This run uses the IHP SG13G2 PDK with a modified .lib file. The gates' delay, capacitance and power values were changed, so the results differ from those of the original IHP SG13G2. The other PDK files (.lef, .gds, wire RC) are unchanged.

**config.mk**
```make
export PLATFORM = ihp-sg13g2
export DESIGN_NAME = core_bus_port_flat
export DESIGN_NICKNAME = d
export VERILOG_FILES = /design/src/rtl/core_bus_port_if.sv /design/src/rtl/core_bus_port.sv /design/src/flat_wrapper.sv
export SDC_FILE = /design/constraint.sdc
export NUM_CORES = 1
export LEC_CHECK = 0
export ABC_AREA = 1
export BUFFER_PORTS_ARGS = -buffer_cell sg13g2_buf_2
export CORE_ASPECT_RATIO = 0.8
export CORE_MARGIN = 20
export CORE_UTILIZATION = 40
export DETAILED_ROUTE_END_ITERATION = 16
export LIB_FILES = /design/modified/sg13g2_stdcell_typ_1p20V_25C.lib
export PLACE_DENSITY_LB_ADDON = 0.1
export RECOVER_POWER = 50
export REMOVE_ABC_BUFFERS = 1
export SETUP_SLACK_MARGIN = 0.15
export SLEW_MARGIN = 10
export SYNTH_ARGS = -nofsm -noshare
export SYNTH_HDL_FRONTEND = slang
export SYNTH_SLANG_ARGS = --single-unit
```
**constraint.sdc**
```tcl
create_clock -name clk -period 1.3 [get_ports clk]
set_clock_uncertainty 0.05 [all_clocks]
set_input_delay 0.325 -clock clk [delete_from_list [all_inputs] [get_ports clk]]
set_output_delay 0.325 -clock clk [all_outputs]
set_load 0.03 [all_outputs]
```
**src/rtl/core_bus_port_if.sv**
```systemverilog
// Bundles the core command/response handshake and the arbiter bus lines of core_bus_port.
// master: the port itself; slave: the core plus arbiter side that drives it.
interface core_bus_port_if #(
  parameter int AW = 9,
  parameter int DW = 8
);
  logic          cmd_valid;
  logic          cmd_ready;
  logic          cmd_rw;
  logic [AW-1:0] cmd_address;
  logic [DW-1:0] cmd_wdata;
  logic          rsp_valid;
  logic          rsp_ready;
  logic [DW-1:0] rsp_rdata;
  logic          rsp_err;
  logic          wr_done;
  logic          bus_request;
  logic          bus_rw;
  logic [AW-1:0] bus_address;
  logic [DW-1:0] bus_data_out;
  logic [DW-1:0] bus_data_in;
  logic          bus_grant;

  modport master (
    input  cmd_valid, cmd_rw, cmd_address, cmd_wdata, rsp_ready, bus_data_in, bus_grant,
    output cmd_ready, rsp_valid, rsp_rdata, rsp_err, wr_done,
           bus_request, bus_rw, bus_address, bus_data_out
  );

  modport slave (
    output cmd_valid, cmd_rw, cmd_address, cmd_wdata, rsp_ready, bus_data_in, bus_grant,
    input  cmd_ready, rsp_valid, rsp_rdata, rsp_err, wr_done,
           bus_request, bus_rw, bus_address, bus_data_out
  );
endinterface

```
**src/rtl/core_bus_port.sv**
```systemverilog
// Core-side bus initiator: command FIFO, request/grant FSM with a GAP cycle, and a read response register.
// Optional grant-wait timeout is enabled by defining CORE_BUS_PORT_TIMEOUT_EN.
module core_bus_port #(
  parameter int AW      = 9,
  parameter int DW      = 8,
  parameter int DEPTH   = 2,
  parameter int TIMEOUT = 255
) (
  input logic             clk,
  input logic             reset,
  core_bus_port_if.master bif
);
  localparam int PW = $clog2(DEPTH);
  localparam int EW = 1 + AW + DW;
  localparam logic [1:0] IDLE = 2'd0;
  localparam logic [1:0] REQ  = 2'd1;
  localparam logic [1:0] GAP  = 2'd2;

  if (DEPTH < 2 || (DEPTH & (DEPTH - 1)) != 0 || TIMEOUT < 1) begin : g_bad_cfg
    $error("core_bus_port: DEPTH must be a power of two >= 2 and TIMEOUT >= 1");
  end

  logic [1:0]    state_q, state_d;
  logic [EW-1:0] mem_q [DEPTH];
  logic [EW-1:0] mem_d [DEPTH];
  logic [PW:0]   wr_ptr_q, wr_ptr_d, rd_ptr_q, rd_ptr_d;
  logic          cmd_ready_q, cmd_ready_d;
  logic          bus_request_q, bus_request_d;
  logic          bus_rw_q, bus_rw_d;
  logic [AW-1:0] bus_address_q, bus_address_d;
  logic [DW-1:0] bus_data_q, bus_data_d;
  logic          wr_done_q, wr_done_d;
  logic          rsp_valid_q, rsp_valid_d;
  logic [DW-1:0] rsp_rdata_q, rsp_rdata_d;
  logic          push, pop, empty, done, abort;
  logic [EW-1:0] head;

`ifdef CORE_BUS_PORT_TIMEOUT_EN
  localparam int CW = ($clog2(TIMEOUT + 1) > 8) ? $clog2(TIMEOUT + 1) : 8;
  localparam logic [CW-1:0] CNT_LAST = CW'(TIMEOUT - 1);
  logic [CW-1:0] cnt_q, cnt_d;
  logic          rsp_err_q, rsp_err_d;
`endif

  assign push  = bif.cmd_valid && cmd_ready_q;
  assign empty = (wr_ptr_q == rd_ptr_q);
  assign head  = mem_q[rd_ptr_q[PW-1:0]];

  // cmd_ready is registered from the post-update occupancy, so a full FIFO never accepts.
  always_comb begin
    mem_d    = mem_q;
    wr_ptr_d = push ? wr_ptr_q + 1'b1 : wr_ptr_q;
    rd_ptr_d = pop  ? rd_ptr_q + 1'b1 : rd_ptr_q;
    if (push) mem_d[wr_ptr_q[PW-1:0]] = {bif.cmd_rw, bif.cmd_address, bif.cmd_wdata};
    cmd_ready_d = !((wr_ptr_d[PW] != rd_ptr_d[PW]) &&
                    (wr_ptr_d[PW-1:0] == rd_ptr_d[PW-1:0]));
  end

  always_comb begin
    state_d       = state_q;
    bus_request_d = bus_request_q;
    bus_rw_d      = bus_rw_q;
    bus_address_d = bus_address_q;
    bus_data_d    = bus_data_q;
    wr_done_d     = 1'b0;
    rsp_valid_d   = rsp_valid_q && !bif.rsp_ready;
    rsp_rdata_d   = rsp_rdata_q;
    pop           = 1'b0;
    done          = 1'b0;
    abort         = 1'b0;
`ifdef CORE_BUS_PORT_TIMEOUT_EN
    cnt_d         = cnt_q;
    rsp_err_d     = rsp_err_q;
`endif
    case (state_q)
      IDLE: begin
        if (!empty && (!head[EW-1] || !rsp_valid_q)) begin
          bus_rw_d      = head[EW-1];
          bus_address_d = head[DW +: AW];
          bus_data_d    = head[DW-1:0];
          bus_request_d = 1'b1;
          state_d       = REQ;
`ifdef CORE_BUS_PORT_TIMEOUT_EN
          cnt_d         = '0;
`endif
        end
      end
      REQ: begin
        done = bif.bus_grant;
`ifdef CORE_BUS_PORT_TIMEOUT_EN
        abort = !bif.bus_grant && (cnt_q == CNT_LAST);
        cnt_d = cnt_q + 1'b1;
`endif
      end
      GAP:     state_d = IDLE;
      default: state_d = IDLE;
    endcase

    // A grant and a timeout expiry share the completion path; a grant always takes priority.
    if (done || abort) begin
      pop           = 1'b1;
      bus_request_d = 1'b0;
      state_d       = GAP;
      if (bus_rw_q) begin
        rsp_valid_d = 1'b1;
        rsp_rdata_d = abort ? '1 : bif.bus_data_in;
`ifdef CORE_BUS_PORT_TIMEOUT_EN
        rsp_err_d   = abort;
`endif
      end else begin
        wr_done_d = 1'b1;
      end
    end
  end

  always_ff @(posedge clk or posedge reset) begin
    if (reset) begin
      state_q       <= IDLE;
      for (int unsigned i = 0; i < DEPTH; i++) mem_q[i] <= '0;
      wr_ptr_q      <= '0;
      rd_ptr_q      <= '0;
      cmd_ready_q   <= 1'b1;
      bus_request_q <= 1'b0;
      bus_rw_q      <= 1'b0;
      bus_address_q <= '0;
      bus_data_q    <= '0;
      wr_done_q     <= 1'b0;
      rsp_valid_q   <= 1'b0;
      rsp_rdata_q   <= '0;
`ifdef CORE_BUS_PORT_TIMEOUT_EN
      cnt_q         <= '0;
      rsp_err_q     <= 1'b0;
`endif
    end else begin
      state_q       <= state_d;
      mem_q         <= mem_d;
      wr_ptr_q      <= wr_ptr_d;
      rd_ptr_q      <= rd_ptr_d;
      cmd_ready_q   <= cmd_ready_d;
      bus_request_q <= bus_request_d;
      bus_rw_q      <= bus_rw_d;
      bus_address_q <= bus_address_d;
      bus_data_q    <= bus_data_d;
      wr_done_q     <= wr_done_d;
      rsp_valid_q   <= rsp_valid_d;
      rsp_rdata_q   <= rsp_rdata_d;
`ifdef CORE_BUS_PORT_TIMEOUT_EN
      cnt_q         <= cnt_d;
      rsp_err_q     <= rsp_err_d;
`endif
    end
  end

  assign bif.cmd_ready    = cmd_ready_q;
  assign bif.bus_request  = bus_request_q;
  assign bif.bus_rw       = bus_rw_q;
  assign bif.bus_address  = bus_address_q;
  assign bif.bus_data_out = bus_data_q;
  assign bif.wr_done      = wr_done_q;
  assign bif.rsp_valid    = rsp_valid_q;
  assign bif.rsp_rdata    = rsp_rdata_q;
`ifdef CORE_BUS_PORT_TIMEOUT_EN
  assign bif.rsp_err      = rsp_err_q;
`else
  assign bif.rsp_err      = 1'b0;
`endif
endmodule

```
**src/flat_wrapper.sv**
```systemverilog
// flat-port wrapper written by rule: the top's interface ports become plain ports
module core_bus_port_flat 
#(
  parameter int AW      = 9,
  parameter int DW      = 8,
  parameter int DEPTH   = 2,
  parameter int TIMEOUT = 255
)
  (clk, reset, bif_cmd_valid, bif_cmd_rw, bif_cmd_address, bif_cmd_wdata, bif_rsp_ready, bif_bus_data_in, bif_bus_grant, bif_cmd_ready, bif_rsp_valid, bif_rsp_rdata, bif_rsp_err, bif_wr_done, bif_bus_request, bif_bus_rw, bif_bus_address, bif_bus_data_out);
  core_bus_port_if #(.AW(AW), .DW(DW)) bif_i ();
  input logic clk;
  input logic reset;
  input wire logic [$bits(bif_i.cmd_valid)-1:0] bif_cmd_valid;
  input wire logic [$bits(bif_i.cmd_rw)-1:0] bif_cmd_rw;
  input wire logic [$bits(bif_i.cmd_address)-1:0] bif_cmd_address;
  input wire logic [$bits(bif_i.cmd_wdata)-1:0] bif_cmd_wdata;
  input wire logic [$bits(bif_i.rsp_ready)-1:0] bif_rsp_ready;
  input wire logic [$bits(bif_i.bus_data_in)-1:0] bif_bus_data_in;
  input wire logic [$bits(bif_i.bus_grant)-1:0] bif_bus_grant;
  output wire logic [$bits(bif_i.cmd_ready)-1:0] bif_cmd_ready;
  output wire logic [$bits(bif_i.rsp_valid)-1:0] bif_rsp_valid;
  output wire logic [$bits(bif_i.rsp_rdata)-1:0] bif_rsp_rdata;
  output wire logic [$bits(bif_i.rsp_err)-1:0] bif_rsp_err;
  output wire logic [$bits(bif_i.wr_done)-1:0] bif_wr_done;
  output wire logic [$bits(bif_i.bus_request)-1:0] bif_bus_request;
  output wire logic [$bits(bif_i.bus_rw)-1:0] bif_bus_rw;
  output wire logic [$bits(bif_i.bus_address)-1:0] bif_bus_address;
  output wire logic [$bits(bif_i.bus_data_out)-1:0] bif_bus_data_out;
  assign bif_i.cmd_valid = bif_cmd_valid;
  assign bif_i.cmd_rw = bif_cmd_rw;
  assign bif_i.cmd_address = bif_cmd_address;
  assign bif_i.cmd_wdata = bif_cmd_wdata;
  assign bif_i.rsp_ready = bif_rsp_ready;
  assign bif_i.bus_data_in = bif_bus_data_in;
  assign bif_i.bus_grant = bif_bus_grant;
  assign bif_cmd_ready = bif_i.cmd_ready;
  assign bif_rsp_valid = bif_i.rsp_valid;
  assign bif_rsp_rdata = bif_i.rsp_rdata;
  assign bif_rsp_err = bif_i.rsp_err;
  assign bif_wr_done = bif_i.wr_done;
  assign bif_bus_request = bif_i.bus_request;
  assign bif_bus_rw = bif_i.bus_rw;
  assign bif_bus_address = bif_i.bus_address;
  assign bif_bus_data_out = bif_i.bus_data_out;
  core_bus_port #(.AW(AW), .DW(DW), .DEPTH(DEPTH), .TIMEOUT(TIMEOUT)) u_core (.clk(clk), .reset(reset), .bif(bif_i));
endmodule
```
**ihp-sg13g2_excerpts/config.mk**
```make
# From ihp-sg13g2/config.mk (excerpt)
# The design's config.mk overrides what is set with ?=.
export DONT_USE_CELLS += \
sg13g2_lgcp_1 \
sg13g2_sighold \
sg13g2_slgcp_1 \
sg13g2_dfrbp_2
export MIN_ROUTING_LAYER    ?= Metal2
export MAX_ROUTING_LAYER    ?= Metal5
```
**ihp-sg13g2_excerpts/tech.lef**
```lef
# From ihp-sg13g2/lef/sg13g2_tech.lef (excerpt)
LAYER Metal2
  TYPE ROUTING ;
  DIRECTION VERTICAL ;
  PITCH 0.48 ;
  WIDTH 0.20 ;
END Metal2
LAYER Metal3
  TYPE ROUTING ;
  DIRECTION HORIZONTAL ;
  PITCH 0.42 ;
  WIDTH 0.20 ;
END Metal3
LAYER Metal4
  TYPE ROUTING ;
  DIRECTION VERTICAL ;
  PITCH 0.48 ;
  WIDTH 0.20 ;
END Metal4
LAYER Metal5
  TYPE ROUTING ;
  DIRECTION HORIZONTAL ;
  PITCH 0.42 ;
  WIDTH 0.20 ;
END Metal5
# From ihp-sg13g2/lef/sg13g2_stdcell.lef (excerpt)
SITE CoreSite
  CLASS CORE ;
  SIZE 0.48 BY 3.78 ;
END CoreSite
```
**ihp-sg13g2_excerpts/setRC.tcl**
```tcl
# From ihp-sg13g2/setRC.tcl (excerpt)
# Resistance in kohm and capacitance in pF, per um of wire. Final timing uses extracted values instead.
set_layer_rc -layer Metal2 -resistance 2.53519E-03 -capacitance 1.69121E-04
set_layer_rc -layer Metal3 -resistance 1.54329E-03 -capacitance 1.82832E-04
set_layer_rc -layer Metal4 -resistance 6.31424E-04 -capacitance 1.66454E-04
set_layer_rc -layer Metal5 -resistance 6.84051E-04 -capacitance 8.57431E-05
set_wire_rc -signal -resistance 2.07259E-03 -capacitance 1.73072E-04
set_wire_rc -clock -resistance 2.48603E-03 -capacitance 1.44812E-04
```
**ihp-sg13g2_excerpts/modified/cells.lib**
```liberty
/* modified .lib: these are not the original PDK's values */
/* Excerpt of the modified library that the flow read. Cells: for some kinds of gate, the type with
   the most instances after synthesis (run 1). Some cells of the worst setup path after layout (run
   1) are included. Some of that path's arcs have their delay table, with only the index points near
   the path's slews and loads. The other tables are samples, cut to their first index points. Other
   cells, attributes and tables are omitted. */
/* /design/modified/sg13g2_stdcell_typ_1p20V_25C.lib (modified) */
library (sg13g2_stdcell_typ_1p20V_25C) {
  delay_model : table_lookup;
  capacitive_load_unit (1,pf);
  leakage_power_unit : "1pW";
  time_unit : "1ns";
  voltage_unit : "1V";
  nom_voltage : 1.2;
  power_lut_template (POWER_7x7ds1) {
    variable_1 : input_transition_time;
    variable_2 : total_output_net_capacitance;
  }
  lu_table_template (TIMING_DELAY_7x7ds1) {
    variable_1 : input_net_transition;
    variable_2 : total_output_net_capacitance;
  }
  power_lut_template (passive_POWER_7x1ds1) {
    variable_1 : input_transition_time;
  }
  cell (sg13g2_buf_1) {
    area : 7.2576;
    cell_leakage_power : 102.595;
    pin (X) {
      direction : "output";
      function : "A";
      timing () {
        related_pin : "A";
        timing_sense : positive_unate;
        timing_type : combinational;
        cell_fall (TIMING_DELAY_7x7ds1) {
          index_1 ("0.174, 0.3294, 0.6408");
          index_2 ("0.0234, 0.039, 0.0648");
          values ( \
            "0.11279, 0.13698, 0.176719", \
            "0.134266, 0.158391, 0.198174", \
            "0.163718, 0.187866, 0.227555" \
          );
        }
      }
    }
    pin (A) {
      direction : "input";
      capacitance : 0.00291977;
    }
  }
  cell (sg13g2_dfrbpq_1) {
    area : 48.9888;
    cell_leakage_power : 505.411;
    pin (Q) {
      direction : "output";
      function : "IQ";
      timing () {
        related_pin : "CLK";
        timing_sense : non_unate;
        timing_type : rising_edge;
        cell_rise (TIMING_DELAY_7x7ds1) {
          index_1 ("0.0186, 0.0966");
          index_2 ("0.0234, 0.039");
          values ( \
            "0.150658, 0.180113", \
            "0.176597, 0.206131" \
          );
        }
      }
    }
    pin (CLK) {
      direction : "input";
      capacitance : 0.00279738;
      internal_power () {
        rise_power (passive_POWER_7x1ds1) {
          index_1 ("0.0186, 0.0966, 0.174");
          values ( \
            "0.00695948, 0.00671611, 0.00673275" \
          );
        }
      }
    }
    pin (D) {
      direction : "input";
      capacitance : 0.00143382;
    }
    pin (RESET_B) {
      direction : "input";
      capacitance : 0.00513753;
    }
    ff (IQ,IQN) {
      clear : "RESET_B'";
      clocked_on : "CLK";
      next_state : "D";
    }
  }
  cell (sg13g2_inv_1) {
    area : 5.4432;
    cell_leakage_power : 49.7725;
    pin (Y) {
      direction : "output";
      function : "!(A)";
      timing () {
        related_pin : "A";
        timing_sense : negative_unate;
        timing_type : combinational;
        cell_rise (TIMING_DELAY_7x7ds1) {
          index_1 ("0.0186, 0.0966");
          index_2 ("0.001, 0.0234, 0.039");
          values ( \
            "0.0115162, 0.0475423, 0.0717567", \
            "0.0223067, 0.0713322, 0.0965115" \
          );
        }
      }
    }
    pin (A) {
      direction : "input";
      capacitance : 0.00289612;
    }
  }
  cell (sg13g2_mux2_1) {
    area : 18.144;
    cell_leakage_power : 221.705;
    pin (X) {
      direction : "output";
      function : "(!S*A0)+(S*A1)";
      timing () {
        related_pin : "A0";
        timing_sense : positive_unate;
        timing_type : combinational;
        cell_rise (TIMING_DELAY_7x7ds1) {
          index_1 ("0.0186, 0.0966");
          index_2 ("0.001, 0.0234");
          values ( \
            "0.0614324, 0.116346", \
            "0.0890472, 0.144219" \
          );
        }
      }
    }
    pin (A0) {
      direction : "input";
      capacitance : 0.00333666;
    }
    pin (A1) {
      direction : "input";
      capacitance : 0.00346153;
    }
    pin (S) {
      direction : "input";
      capacitance : 0.00606037;
    }
  }
  cell (sg13g2_nand2_1) {
    area : 7.2576;
    cell_leakage_power : 56.0595;
    pin (Y) {
      direction : "output";
      function : "!(A*B)";
      timing () {
        related_pin : "A";
        timing_sense : negative_unate;
        timing_type : combinational;
        cell_rise (TIMING_DELAY_7x7ds1) {
          index_1 ("0.0186, 0.0966, 0.174");
          index_2 ("0.001, 0.0234, 0.039");
          values ( \
            "0.0170385, 0.0651452, 0.097572", \
            "0.0327792, 0.0971347, 0.130718", \
            "0.0406345, 0.122481, 0.160076" \
          );
        }
      }
      internal_power () {
        related_pin : "B";
        rise_power (POWER_7x7ds1) {
          index_1 ("0.0186, 0.0966, 0.174");
          index_2 ("0.001, 0.0234");
          values ( \
            "0.00212915, 0.00229019", \
            "0.00196264, 0.0021416", \
            "0.00208962, 0.00207429" \
          );
        }
      }
    }
    pin (A) {
      direction : "input";
      capacitance : 0.00265506;
    }
    pin (B) {
      direction : "input";
      capacitance : 0.00273987;
    }
  }
  cell (sg13g2_nand3_1) {
    area : 9.072;
    pin (Y) {
      direction : "output";
      function : "!(A*B*C)";
      timing () {
        related_pin : "A";
        timing_sense : negative_unate;
        timing_type : combinational;
        cell_fall (TIMING_DELAY_7x7ds1) {
          index_1 ("0.0186, 0.0966, 0.174");
          index_2 ("0.039, 0.0648");
          values ( \
            "0.204979, 0.320185", \
            "0.233006, 0.348485", \
            "0.260831, 0.376526" \
          );
        }
      }
    }
    pin (A) {
      direction : "input";
      capacitance : 0.00264939;
    }
    pin (B) {
      direction : "input";
      capacitance : 0.00276873;
    }
    pin (C) {
      direction : "input";
      capacitance : 0.00274084;
    }
  }
  cell (sg13g2_nor2_1) {
    area : 7.2576;
    cell_leakage_power : 81.265;
    pin (Y) {
      direction : "output";
      function : "!(A+B)";
      timing () {
        related_pin : "A";
        timing_sense : negative_unate;
        timing_type : combinational;
        cell_rise (TIMING_DELAY_7x7ds1) {
          index_1 ("0.0186, 0.0966, 0.174");
          index_2 ("0.001, 0.0234, 0.039");
          values ( \
            "0.0419479, 0.172917, 0.262696", \
            "0.0656106, 0.20404, 0.294121", \
            "0.078468, 0.231196, 0.322426" \
          );
        }
      }
    }
    pin (A) {
      direction : "input";
      capacitance : 0.00331434;
    }
    pin (B) {
      direction : "input";
      capacitance : 0.00318178;
    }
  }
  cell (sg13g2_o21ai_1) {
    area : 9.072;
    cell_leakage_power : 87.3816;
    pin (Y) {
      direction : "output";
      function : "!((A1+A2)*B1)";
      timing () {
        related_pin : "A1";
        timing_sense : negative_unate;
        timing_type : combinational;
        cell_fall (TIMING_DELAY_7x7ds1) {
          index_1 ("0.0186, 0.0966, 0.174, 0.3294");
          index_2 ("0.001, 0.0234");
          values ( \
            "0.0338302, 0.10321", \
            "0.0534449, 0.128885", \
            "0.0656168, 0.150598", \
            "0.0813731, 0.185821" \
          );
        }
      }
      timing () {
        related_pin : "A2";
        timing_sense : negative_unate;
        timing_type : combinational;
        cell_rise (TIMING_DELAY_7x7ds1) {
          index_1 ("0.0966, 0.174");
          index_2 ("0.001, 0.0234");
          values ( \
            "0.0641651, 0.183954", \
            "0.0792357, 0.20936" \
          );
        }
      }
      internal_power () {
        related_pin : "B1";
        rise_power (POWER_7x7ds1) {
          index_1 ("0.0186, 0.0966");
          index_2 ("0.001, 0.0234");
          values ( \
            "0.00163983, 0.00213711", \
            "0.00149133, 0.00190857" \
          );
        }
      }
    }
    pin (A1) {
      direction : "input";
      capacitance : 0.00407958;
    }
    pin (A2) {
      direction : "input";
      capacitance : 0.00404213;
    }
    pin (B1) {
      direction : "input";
      capacitance : 0.00388365;
    }
  }
  cell (sg13g2_or2_1) {
    area : 9.072;
    cell_leakage_power : 101.108;
    pin (X) {
      direction : "output";
      function : "(A+B)";
      timing () {
        related_pin : "A";
        timing_sense : positive_unate;
        timing_type : combinational;
        cell_rise (TIMING_DELAY_7x7ds1) {
          index_1 ("0.0186, 0.0966, 0.174");
          index_2 ("0.001, 0.0234");
          values ( \
            "0.032129, 0.0697344", \
            "0.0533123, 0.091216", \
            "0.0669733, 0.105372" \
          );
        }
      }
    }
    pin (A) {
      direction : "input";
      capacitance : 0.00266625;
    }
    pin (B) {
      direction : "input";
      capacitance : 0.00248089;
    }
  }
  cell (sg13g2_tielo) {
    area : 7.2576;
    cell_leakage_power : 63.0543;
    pin (L_LO) {
      direction : "output";
      function : "0";
    }
  }
  cell (sg13g2_xnor2_1) {
    area : 14.5152;
    cell_leakage_power : 136.337;
    pin (Y) {
      direction : "output";
      function : "!(A^B)";
      timing () {
        related_pin : "A";
        timing_sense : non_unate;
        timing_type : combinational;
        cell_rise (TIMING_DELAY_7x7ds1) {
          index_1 ("0.0186, 0.0966, 0.174");
          index_2 ("0.001, 0.0234, 0.039");
          values ( \
            "0.0342695, 0.117441, 0.174099", \
            "0.0516208, 0.137707, 0.194594", \
            "0.0623997, 0.155211, 0.212589" \
          );
        }
      }
    }
    pin (A) {
      direction : "input";
      capacitance : 0.00562179;
    }
    pin (B) {
      direction : "input";
      capacitance : 0.00508831;
    }
  }
}
```
Results with the modified .lib:
==> The excerpt's cells in the synthesized netlist (run 1) <==
{ "synth_cells_by_type": {"columns": ["cell_type", "count", "total_area_um2"], "rows": [
  ["o21ai_1", 75, 680.4],
  ["dfrbpq_1", 72, 3527.2],
  ["nand2_1", 59, 428.2],
  ["inv_1", 26, 141.5],
  ["mux2_1", 8, 145.2],
  ["xnor2_1", 7, 101.6],
  ["buf_1", 6, 43.5],
  ["nand3_1", 3, 27.2],
  ["nor2_1", 2, 14.5],
  ["or2_1", 1, 9.1],
  ["tielo", 1, 7.3],
  ["types not in the excerpt (9)", 35, 386.5],
  ["total", 295, 5512.1]
]} }

==> Worst setup path after layout (run 1), arc by arc <==
Extracted parasitics: loads include the wires, and delays are computed at the effective capacitance, not at the whole load.
{ "layout_launch": {"path_type": "reg2reg", "launch_clk_at_ns": 0.2411} }
{ "layout_arcs": {"columns": ["cell_type", "pins", "edges", "input_wire_delay_ns", "input_transition_ns", "load_pF", "cell_delay_ns", "t_out_ns"], "rows": [
  ["dfrbpq_1", "CLK to Q", "rise to rise", 0.0000, 0.0215, 0.0359, 0.1751, 0.4162],
  ["o21ai_1", "A1 to Y", "rise to fall", 0.0002, 0.1025, 0.0067, 0.0739, 0.4903],
  ["nand2_1", "A to Y", "fall to rise", 0.0000, 0.0469, 0.0055, 0.0335, 0.5239],
  ["nand3_1", "A to Y", "rise to fall", 0.0001, 0.0283, 0.0571, 0.2888, 0.8128],
  ["buf_1", "A to X", "fall to fall", 0.0010, 0.3590, 0.0444, 0.1691, 0.9829],
  ["o21ai_1", "A2 to Y", "fall to rise", 0.0008, 0.0998, 0.0035, 0.0780, 1.0617]
]} }
{ "layout_path_end": {"arrival_ns": 1.0617, "required_time_ns": 1.4070, "setup_slack_ns": 0.3453} }

Results with the modified .lib:
==> parameters.txt, run 1 <==
Parameter                              Value

Power
  Final Power    roughly 7.2 mW
  Power per cell area    approximately 1100 nW/um2
  Leakage power of the design    481 nW
  Worst supply voltage drop on vdd    approximately 8.8 mV

Placement
  Placer's final routability congestion estimate    between 0.4 and 0.5
  Placed inst area    between 6000 and 7000 um2
  Cell Count Post-Placement    around 380
  Pre-CTS setup slack    332 ps
  Number of port buffers    60
  Total half-perimeter wirelength after legalization and detailed placement    6.97 mm

Detailed routing
  Via count    2,150
  Vias per std cell    5.38
  Number of routed nets with antenna violations    0
  Number of DRC violations after detailed routing    0
  Wire length on Metal2    a little under 5 mm
  DRT Pass-1 Iters    4
  Average wire per standard cell    22.8 um
  Metal3 routed WL    4.27 mm
  Total wire length after detailed routing    between 9 and 10 mm
  Initial detailed-routing violation count    51
  Top Layer Used    Metal4
  Metal4 layer wire length in the routed design    45 um

Cells and area
  Combined flip-flop and latch cell area    3530 um2
  Most frequent cells in the layout    75 x sg13g2_o21ai_1, 72 x sg13g2_dfrbpq_1, 62 x sg13g2_buf_2, 60 x sg13g2_nand2_1, 43 x sg13g2_buf_1
  Number of nets in the final layout    425
  Synth-to-Final Area Change    19.2%
  Share of the core filled with cells    49.1%
  Filler cell count in the final layout    ~810
  Most common cell after layout, fill and taps aside    sg13g2_o21ai_1
  Final non-filler cell area    6570 um2
  Antenna cells    0
  Number of standard cells in the final layout excluding fillers    400
  Total area of multi-input combinational cells    about 1600 um2
  Share of cells above drive strength 1    roughly a fifth

Global route
  Initial antenna violation count    0
  Number of global-route vias before repair    2,273
  Maximum number of pins on one net before global-route repair    17
  Global-route wire length before repair    14.2 mm
  Overall fraction of global-route tracks in use    5.19%
  Remaining global-route overflow    0

Synthesis
  Synth area leader    sg13g2_dfrbpq_1
  Cell area after synthesis    5510 um2
  Post-synth cell types    20
  Mapped Cells    around 300
  Top post-synthesis cells by area    sg13g2_dfrbpq_1 64%, sg13g2_o21ai_1 12%, sg13g2_nand2_1 7.8%
  Post-synthesis area per instance    18.7 um2
  Dominant combinational cell family by area after synthesis    compound AO/OA/AOI/OAI gates
  Mux share of post-synthesis cell area    2.63%
  Top-area cell type share of the netlist area    64.0%
  Post-synthesis xor/xnor area fraction    2.11%
  Number of warning messages in the yosys log    1
  Part of the Yosys area used for sequential elements    between 60 and 70%
  Complex-gate fraction of the synthesized area    between 10% and 20%
  Synthesized flop and latch total    between 70 and 80
  Post-synthesis share of cell area spent on and, or, nand and nor gates    12.1%

Job
  Maximum Capacitance Violations    0

Critical path
  Start of the worst register-to-register path    u_core.rd_ptr_q[0]
  WP data arrival    1060 ps
  Depth of the worst register-to-register path    5
  Crit path required time    1410 ps
  Setup CP Type    reg -> reg
  Setup slack on the worst flop-to-flop path    350 ps
  Capturing point of the worst reg2reg path    u_core.bif.bus_address[6]
  Worst setup SP type    register
  Critical path fanouts, max    8
  Capture point of the worst path    u_core.bif.bus_address[6]
  Kind of capture point of the worst setup path    register
  Timing startpoint of the critical path    u_core.rd_ptr_q[0]

STA
  Setup repair after global routing missed its margin    no
  Max-fanout violation count    1
  Worst slew slack as a fraction of its limit    a little under nine tenths
  Count of final max-slew check failures    0
  Final cycle utilization of the critical path    73.4%
  Slew @ Worst Pin    359 ps
  Highest clock rate    ~1.0 GHz
  Final critical-path setup slack    ~350 ps
  Final hold viol count    0
  Number of setup violations in the final report    0
  Period minus WS final    955 ps
  Worst hold margin    124 ps
  Setup TNS    0 ps

Clocking
  Number of cells upsized or downsized after cts    0
  Buffers inserted during post-CTS setup optimization    0
  CTS tree    done
  Worst skew pair latency    approximately 240 ps
  Htree depth    4
  Longest Clk Path Bufs    2
  CTS Root Cell    sg13g2_buf_4
  Clock Sinks    between 70 and 80
  Hold-fix buffer count after cts    0
  Reg clk slew, reported paths    roughly 20 ps
  Num CTS Buffers    17

Outcome
  Outcome    complete, but fails checks
  Failing checks    max-fanout violations

Die
  Number of core rows    27
  Boundary pin count    62
  Well-Tap Cells    0
  Starting utilization of the core area    41.2%
  Chip Width    171 um
  CORE AREA    13,400 um2
  Die area    24,800 um2
  DIE HEIGHT    ~140 um

Hold path
  Worst min-delay path category    in -> reg
## cell type report
| cell class | instances | share of cell area, % |
|---|---|---|
| clock buffer | 25 | 6.85 |
| inverter | 29 | 2.54 |
| multi-input combinational | 176 | 24.4 |
| sequential | 72 | 53.7 |
| tie | 1 | 0.110 |
| timing repair buffer | 97 | 12.4 |
## how the worst min path moves through the flow
stage	start	endpoint	slack, ps	depth (start not counted)
finish	bif_rsp_ready	u_core.bif.rsp_valid	120	2
floorplan	u_core.mem_q[18]	u_core.mem_q[18]	130	2
global placement	u_core.mem_q[25]	u_core.mem_q[25]	140	2
CTS	bif_rsp_ready	u_core.bif.rsp_valid	120	2
detailed placement	u_core.mem_q[26]	u_core.mem_q[26]	140	2
global route	bif_rsp_ready	u_core.bif.rsp_valid	110	2
## registers in the layout (all words and copies together) (netlist names)
name / cells
u_core.bif.rsp_rdata: 8
u_core.bif.bus_data_out: 8
u_core.mem_q: 36
u_core.state_q: 2
u_core.rd_ptr_q: 2
u_core.wr_ptr_q: 2
u_core.bif.bus_address: 9
u_core.bif.bus_rw: 1
u_core.bif.cmd_ready: 1
u_core.bif.wr_done: 1
u_core.bif.bus_request: 1
u_core.bif.rsp_valid: 1
## metal layers
metal | track usage, % | vias to the layer above
Metal1 | - | 1217
Metal2 | 12.3 | 923
Metal3 | 8.83 | 10
Metal4 | 0 | 0
Metal5 | 0 | -
## where the power goes
group          switching [mW]  internal [mW]
clock                   0.644          0.951
sequential              0.346           2.82
combinational            1.52          0.928
total                    2.52           4.70
## logic make-up (layout without fill, tap and decap cells)
logic type / count (synthesis) / count (layout)
simple gates: 85 / 85
compound gates: 75 / 75
flops: 72 / 72
buf+inv: 46 / 151
xor+xnor: 8 / 8
mux: 8 / 8
other cells: 1 / 1
## worst max-delay path, cell delays in order, from the launching register on
cell and delay, ps:
sg13g2_dfrbpq_1 180, sg13g2_o21ai_1 70, sg13g2_nand2_1 30, sg13g2_nand3_1 290
sg13g2_buf_1 170, sg13g2_o21ai_1 80
## synth_stat cells
cell             number
sg13g2_o21ai_1       75
sg13g2_nand4_1        1
sg13g2_xor2_1         1
sg13g2_tielo          1
sg13g2_buf_8          3
sg13g2_nand2_2        2
sg13g2_nand2b_1      17
sg13g2_or2_1          1
sg13g2_nand2_1       59
sg13g2_buf_1          6
sg13g2_buf_2          5
sg13g2_xnor2_1        7
sg13g2_nor2_1         2
sg13g2_inv_1         26
sg13g2_dfrbpq_1      72
sg13g2_nand3_1        3
sg13g2_inv_2          2
sg13g2_buf_4          3
sg13g2_inv_4          1
sg13g2_mux2_1         8
(Power assumes the default switching activity.)
==> run 2, diff against run 1 <==
==> constraint.sdc (replaced) <==
create_clock -name clk -period 0.9 [get_ports clk]
set_clock_uncertainty 0.05 [all_clocks]
set_input_delay 0.225 -clock clk [delete_from_list [all_inputs] [get_ports clk]]
set_output_delay 0.225 -clock clk [all_outputs]
set_load 0.03 [all_outputs]
Results with the modified .lib:
==> run 2 against run 1 <==
- the run still ends with max-fanout violations unresolved
- largest power group unchanged
- largest cell class unchanged
- first-iteration DRC count rose by 94%
- worst hold slack got worse by 84 ps
- combinational power rose by 83%
- clock-buffer cell count did not move
- non-clock buffer count rose by 9
- global-route usage rose by 0.18 points
- critical path depth rose by 2
- highest routed layer unchanged
==> parameters.txt, run 2 (synthesized netlist as in run 1, its figures left out) <==
Parameter                              Value

Cells and area
  Synth-to-Final Area Change    27.9%
  Number of nets in the final layout    434 (+2.1%)
  Antenna cells    0 (unchanged)
  Most common cell after layout, fill and taps aside    sg13g2_o21ai_1
  Number of standard cells in the final layout excluding fillers    409 (+2.3%)
  Max reg flops    36 (unchanged)
  Largest register by flop count    u_core.mem_q
  Most frequent cells in the layout    75 x sg13g2_o21ai_1, 59 x sg13g2_nand2_1, 51 x sg13g2_dfrbpq_1, 44 x sg13g2_buf_2, 42 x sg13g2_buf_1
  Share of cells above drive strength 1    27.6% (+6.9 points)

Global route
  Maximum number of pins on one net before global-route repair    17 (unchanged)
  Initial antenna violation count    0 (unchanged)
  Global-route wire length before repair    14.8 mm (+4.0%)
  Remaining global-route overflow    0 (unchanged)
  Number of global-route vias before repair    2,345 (+3.2%)
  Overall fraction of global-route tracks in use    5.37% (+0.18 points)

STA
  Setup TNS    0 ps (unchanged)
  Highest clock rate    1.33 GHz (+27%)
  Final hold viol count    0 (unchanged)
  Number of setup violations in the final report    0 (unchanged)
  Final cycle utilization of the critical path    83.8% (+10 points)
  Max-fanout violation count    1 (unchanged)
  Period minus WS final    754 ps (-201 ps)
  Slew @ Worst Pin    163 ps (-196 ps)
  Setup repair after global routing missed its margin    yes
  Worst slew slack as a fraction of its limit    93.5% (+7.8 points)
  Count of final max-slew check failures    0 (unchanged)

Clocking
  Clock Sinks    72 (unchanged)
  Num CTS Buffers    17 (unchanged)
  CTS tree    done
  Longest Clk Path Bufs    2 (unchanged)
  Htree depth    4 (unchanged)
  Reg clk slew, reported paths    20 ps (about the same)
  CTS Root Cell    sg13g2_buf_4
  Worst skew pair latency    240 ps (about the same)

Detailed routing
  Total wire length after detailed routing    9.43 mm (+3.2%)
  Via count    2,189 (+1.8%)
  Initial detailed-routing violation count    99 (+94%)
  Vias per std cell    5.35 (-0.43%)
  Number of routed nets with antenna violations    0 (unchanged)
  DRT Pass-1 Iters    4 (unchanged)
  Average wire per standard cell    23.0 um (+0.95%)
  Number of DRC violations after detailed routing    0 (unchanged)

Hold path
  Worst min-delay path category    in -> reg
  Start point of the worst min-delay path    bif_bus_grant

Critical path
  Worst setup SP type    register
  WP data arrival    860 ps (-200 ps)
  Crit path required time    1010 ps (-400 ps)
  Kind of capture point of the worst setup path    register
  Timing startpoint of the critical path    u_core.bif.cmd_ready
  Setup CP Type    reg -> reg
  Start of the worst register-to-register path    u_core.bif.cmd_ready
  Critical path fanouts, max    8 (unchanged)

Power
  Part of the power in the clock network    19.9% (-2.2 points)
  Combinational share of power    39.0% (+5.0 points)
  Internal power contribution    7.67 mW (+63%)
  Worst supply voltage drop on vdd    11.4 mV (+29%)
  Switching pwr    3.83 mW (+52%)
  Leakage power of the design    467 nW (-3.0%)
  Power per cell area    1630 nW/um2 (+49%)
  Relative contribution of sequential cells to total power    41.1% (-2.8 points)
  Share of total power consumed by net switching    33.3% (-1.5 points)

Placement
  Cell Count Post-Placement    377 (+0.53%)
  Number of port buffers    60 (unchanged)
  Placer's final routability congestion estimate    0.493 (+0.65%)
  Total half-perimeter wirelength after legalization and detailed placement    7.23 mm (+3.6%)

Die
  Well-Tap Cells    0 (unchanged)
  Number of core rows    27 (unchanged)
  DIE HEIGHT    145 um (unchanged)
  Chip Width    171 um (unchanged)
  Boundary pin count    62 (unchanged)
  CORE AREA    13,400 um2 (unchanged)
  Die area    24,800 um2 (unchanged)
  Starting utilization of the core area    41.2% (unchanged)

Job
  Maximum Capacitance Violations    0 (unchanged)

Outcome
  Failing checks    max-fanout violations
  Outcome    complete, but fails checks
-- run 2: cell types whose count changed in the layout (fill, tap and decap cells not counted) --
cell / previous run / this run
sg13g2_dlygate4sd3_1: 0 / 1
sg13g2_buf_4: 1 / 6
sg13g2_buf_2: 62 / 44
sg13g2_buf_1: 43 / 42
sg13g2_buf_8: 16 / 38
sg13g2_dfrbpq_2: 0 / 21
sg13g2_inv_1: 26 / 27
sg13g2_dfrbpq_1: 72 / 51
sg13g2_nand2_2: 1 / 2
sg13g2_nand2_1: 60 / 59
sg13g2_inv_2: 2 / 1
-- run 2: area by class of cell --
type / count / area [um2]
inverters: 29 / 165
multi-input cells: 176 / 1610
tie cells: 1 / 7.26
repair buffers: 106 / 1250
clock buffers: 25 / 450
fillers: 763 / 6330
flip-flops and latches: 72 / 3570
-- run 2: power by group through the flow --
stage / logic (mW) / clock network [mW] / registers [mW]
after floorplan: 1.87 / 0 / 5.00
after global routing: 4.94 / 2.48 / 4.84
final: 4.48 / 2.29 / 4.73
after CTS: 3.86 / 2.34 / 4.61
after detailed placement: 3.79 / 0 / 4.61
after global placement: 3.75 / 0 / 4.59
-- run 2: repair_timing --
| item | in CTS | in global routing |
|---|---|---|
| gates resized for setup | 5 | 65 |
| hold endpoints to repair | 0 | 1 |
| setup endpoints to repair | 14 | 35 |
| pin swaps | 0 | 2 |
| hold buffers | 0 | 1 |
| setup buffers | 1 | 5 |
-- run 2: path summary, 6_finish.rpt --
check                      slack [ps]                 endpoint  cells after the start
max                               150         u_core.mem_q[13]                      7
min                                40        u_core.state_q[0]                      2
max reg2reg                       150         u_core.mem_q[13]                      7
min reg2reg                       140         u_core.mem_q[25]                      2
max in group asynchronous         310         u_core.mem_q[22]                      4
min in group asynchronous         130  u_core.bif.rsp_rdata[2]                      2
-- run 2: stage by stage --
| stage | setup WS (ps) | total power [mW] | area (um2) | util [%] | hold WS (ps) |
|---|---|---|---|---|---|
| after floorplan | -284 | 6.86 | 5310 | - | 131 |
| after global placement | 127 | 8.34 | 6300 | 47.1 | 137 |
| after detailed placement | 114 | 8.40 | 6300 | 47.1 | 140 |
| after CTS | 151 | 10.8 | 6770 | 50.7 | 12.9 |
| after global routing | 91.8 | 12.3 | 7050 | 52.7 | 20.7 |
| final | 146 | 11.5 | 7050 | 52.7 | 40.0 |
-- run 2: per-layer routing --
metal | global-route usage (%) | wire length (um) | vias up
Metal5 | 0 | 0 | -
Metal4 | 0 | 34 | 0
Metal3 | 9.15 | 4230 | 6
Metal2 | 12.7 | 5160 | 951
Metal1 | - | - | 1232
-- run 2: critical path, stage by stage, from the launching register on --
cell	delay, ps
sg13g2_dfrbpq_1	110
sg13g2_inv_1	40
sg13g2_nand3_1	40
sg13g2_buf_1	120
sg13g2_buf_1	130
sg13g2_buf_2	100
sg13g2_nand2_1	40
sg13g2_o21ai_1	30
==> run 3, diff against run 2 <==
==> constraint.sdc (replaced) <==
create_clock -name clk -period 0.8 [get_ports clk]
set_clock_uncertainty 0.05 [all_clocks]
set_input_delay 0.2 -clock clk [delete_from_list [all_inputs] [get_ports clk]]
set_output_delay 0.2 -clock clk [all_outputs]
set_load 0.03 [all_outputs]
Results with the modified .lib:
==> run 3 against run 2 <==
- the flow still finishes with violations (max-fanout violations)
- cell count increased by 7.3%
- critical path depth up 1
- die area is the same
- clock-buffer cell count is the same
- total power is 21% higher
- sequential cell count stayed put
- first-iteration DRC count up 2.0%
- utilization is 3.9 points higher
- setup slack worse by 75 ps
==> parameters.txt, run 3 (synthesized netlist as in run 1, its figures left out) <==
Parameter                              Value

Clocking
  Reg clk slew, reported paths    20 ps (about the same)
  Num CTS Buffers    17 (unchanged)
  Clock Sinks    72 (unchanged)
  Worst skew pair latency    250 ps (about the same)
  Htree depth    4 (unchanged)
  Longest Clk Path Bufs    2 (unchanged)
  CTS Root Cell    sg13g2_buf_4
  CTS tree    done

Global route
  Remaining global-route overflow    0 (unchanged)
  Initial antenna violation count    0 (unchanged)
  Maximum number of pins on one net before global-route repair    17 (unchanged)
  Number of global-route vias before repair    2,480 (+5.8%)
  Overall fraction of global-route tracks in use    5.62% (+0.25 points)
  Global-route wire length before repair    15.5 mm (+4.4%)

Die
  Chip Width    171 um (unchanged)
  Number of core rows    27 (unchanged)
  DIE HEIGHT    145 um (unchanged)
  Well-Tap Cells    0 (unchanged)
  Boundary pin count    62 (unchanged)
  Die area    24,800 um2 (unchanged)
  CORE AREA    13,400 um2 (unchanged)
  Starting utilization of the core area    41.2% (unchanged)

Cells and area
  Antenna cells    0 (unchanged)
  Number of standard cells in the final layout excluding fillers    439 (+7.3%)
  Most common cell after layout, fill and taps aside    sg13g2_o21ai_1
  Share of cells above drive strength 1    31.7% (+4.0 points)
  Max reg flops    36 (unchanged)
  Synth-to-Final Area Change    37.3%
  Share of the core filled with cells    56.6% (+3.9 points)
  Most frequent cells in the layout    75 x sg13g2_o21ai_1, 63 x sg13g2_buf_1, 54 x sg13g2_buf_8, 51 x sg13g2_nand2_1, 42 x sg13g2_dfrbpq_1
  Number of nets in the final layout    464 (+6.9%)
  Largest register by flop count    u_core.mem_q

Critical path
  Setup CP Type    reg -> reg
  Critical path fanouts, max    8 (unchanged)
  Stage delay of the slowest cell on the critical path    140 ps (about the same)
  Depth of the worst register-to-register path    8 (+1)
  Most used cell, CP    sg13g2_buf_1
  Cells along the critical path    inv_1, buf_8, nand3_1, buf_1, buf_1, buf_1, nand2_1, o21ai_1
  Kind of capture point of the worst setup path    register
  Setup slack on the worst flop-to-flop path    70 ps (-80 ps)
  Crit path required time    910 ps (-100 ps)
  Slowest cell on the critical path    sg13g2_buf_1
  Worst setup SP type    register
  WP data arrival    840 ps (-20 ps)

Detailed routing
  Vias per std cell    5.27 (-1.5%)
  Average wire per standard cell    22.3 um (-3.4%)
  Initial detailed-routing violation count    101 (+2.0%)
  Total wire length after detailed routing    9.77 mm (+3.7%)
  Via count    2,314 (+5.7%)
  Number of routed nets with antenna violations    0 (unchanged)
  Number of DRC violations after detailed routing    0 (unchanged)
  DRT Pass-1 Iters    4 (unchanged)

Power
  Worst supply voltage drop on vdd    21.4 mV (+87%)
  Power per cell area    1840 nW/um2 (+13%)
  Final Power    13.9 mW (+21%)
  Leakage power of the design    440 nW (-5.6%)

STA
  Final hold viol count    0 (unchanged)
  Highest clock rate    1.37 GHz (+3.4%)
  Setup repair after global routing missed its margin    yes
  Max-fanout violation count    1 (unchanged)
  Count of final max-slew check failures    0 (unchanged)
  Worst hold margin    26.2 ps (-13.8 ps)
  Period minus WS final    729 ps (-24.9 ps)
  Worst slew slack as a fraction of its limit    93.4% (-0.11 points)
  Number of setup violations in the final report    0 (unchanged)
  Slew @ Worst Pin    166 ps (+2.76 ps)
  Final cycle utilization of the critical path    91.2% (+7.4 points)

Hold path
  Count of cells along the worst hold path    3 (+1)
  Worst min-delay path category    in -> reg

Placement
  Total half-perimeter wirelength after legalization and detailed placement    7.03 mm (-2.7%)
  Placer's final routability congestion estimate    0.494 (+0.10%)
  Number of port buffers    60 (unchanged)
  Cell Count Post-Placement    377 (unchanged)

Outcome
  Failing checks    max-fanout violations
  Outcome    complete, but fails checks

Job
  Maximum Capacitance Violations    0 (unchanged)
## run 3: changes by cell type in the layout (fill, tap and decap cells not counted)
cell and change:
sg13g2_buf_8 +16, sg13g2_dfrbpq_2 +9, sg13g2_buf_1 +21, sg13g2_dlygate4sd3_1 +1
sg13g2_dfrbpq_1 -9, sg13g2_inv_2 +1, sg13g2_nand2_1 -8, sg13g2_inv_1 -1
sg13g2_buf_2 -8, sg13g2_nand2_2 +8
## run 3: layout make-up
| type | count | area (um2) |
|---|---|---|
| inverter | 29 | 167 |
| fill | 729 | 5800 |
| sequential | 72 | 3580 |
| multi-input combinational | 176 | 1640 |
| timing repair buffer | 136 | 1730 |
| tie | 1 | 7.26 |
| clock buffer | 25 | 450 |
## run 3: path summary, 6_finish.rpt
check                                     start                   endpoint
max                        u_core.bif.cmd_ready            u_core.mem_q[0]
min                          bif_cmd_address[0]            u_core.mem_q[8]
min reg2reg                    u_core.mem_q[25]           u_core.mem_q[25]
max in group asynchronous                 reset  u_core.bif.bus_address[2]
min in group asynchronous                 reset    u_core.bif.rsp_rdata[0]
max reg2reg                u_core.bif.cmd_ready            u_core.mem_q[0]
## run 3: where the power goes
part           internal, mW  switching [mW]
sequential             4.67           0.743
clock                  1.55            1.05
combinational          3.11            2.82
total                  9.33            4.62
## run 3: timing repair
item	4_1_cts	5_1_grt
hold endpoints to repair	1	1
cloned	0	0
setup buffers	25	10
hold buffers	1	1
endpoints found under the setup margin	48	79
resized for setup	98	31
pin swaps	3	7
## run 3: through the flow
| stage | worst slack [ps] | instance area [um2] | setup TNS, ps |
|---|---|---|---|
| 3_5_place_dp | 47.6 | 6230 | 0 |
| 2_1_floorplan | -359 | 5310 | -30170 |
| 3_3_place_gp | 70.2 | 6230 | 0 |
| 6_report | 70.7 | 7570 | 0 |
| 4_1_cts | 102 | 7430 | 0 |
| 5_1_grt | 17.1 | 7570 | 0 |
## run 3: worst max-delay path: cells and delay by family (launching register included)
family                 cells  cell delay [ps]
AOI/OAI and AO/OA          1               20
and+or+nand+nor            2               70
DFF                        1              110
buffers and inverters      5              380
## run 3: routing by layer
layer,global-route usage (%),routed length [um]
Metal3,9.69,4500
Metal5,0,0
Metal4,0,16
Metal2,13.1,5260
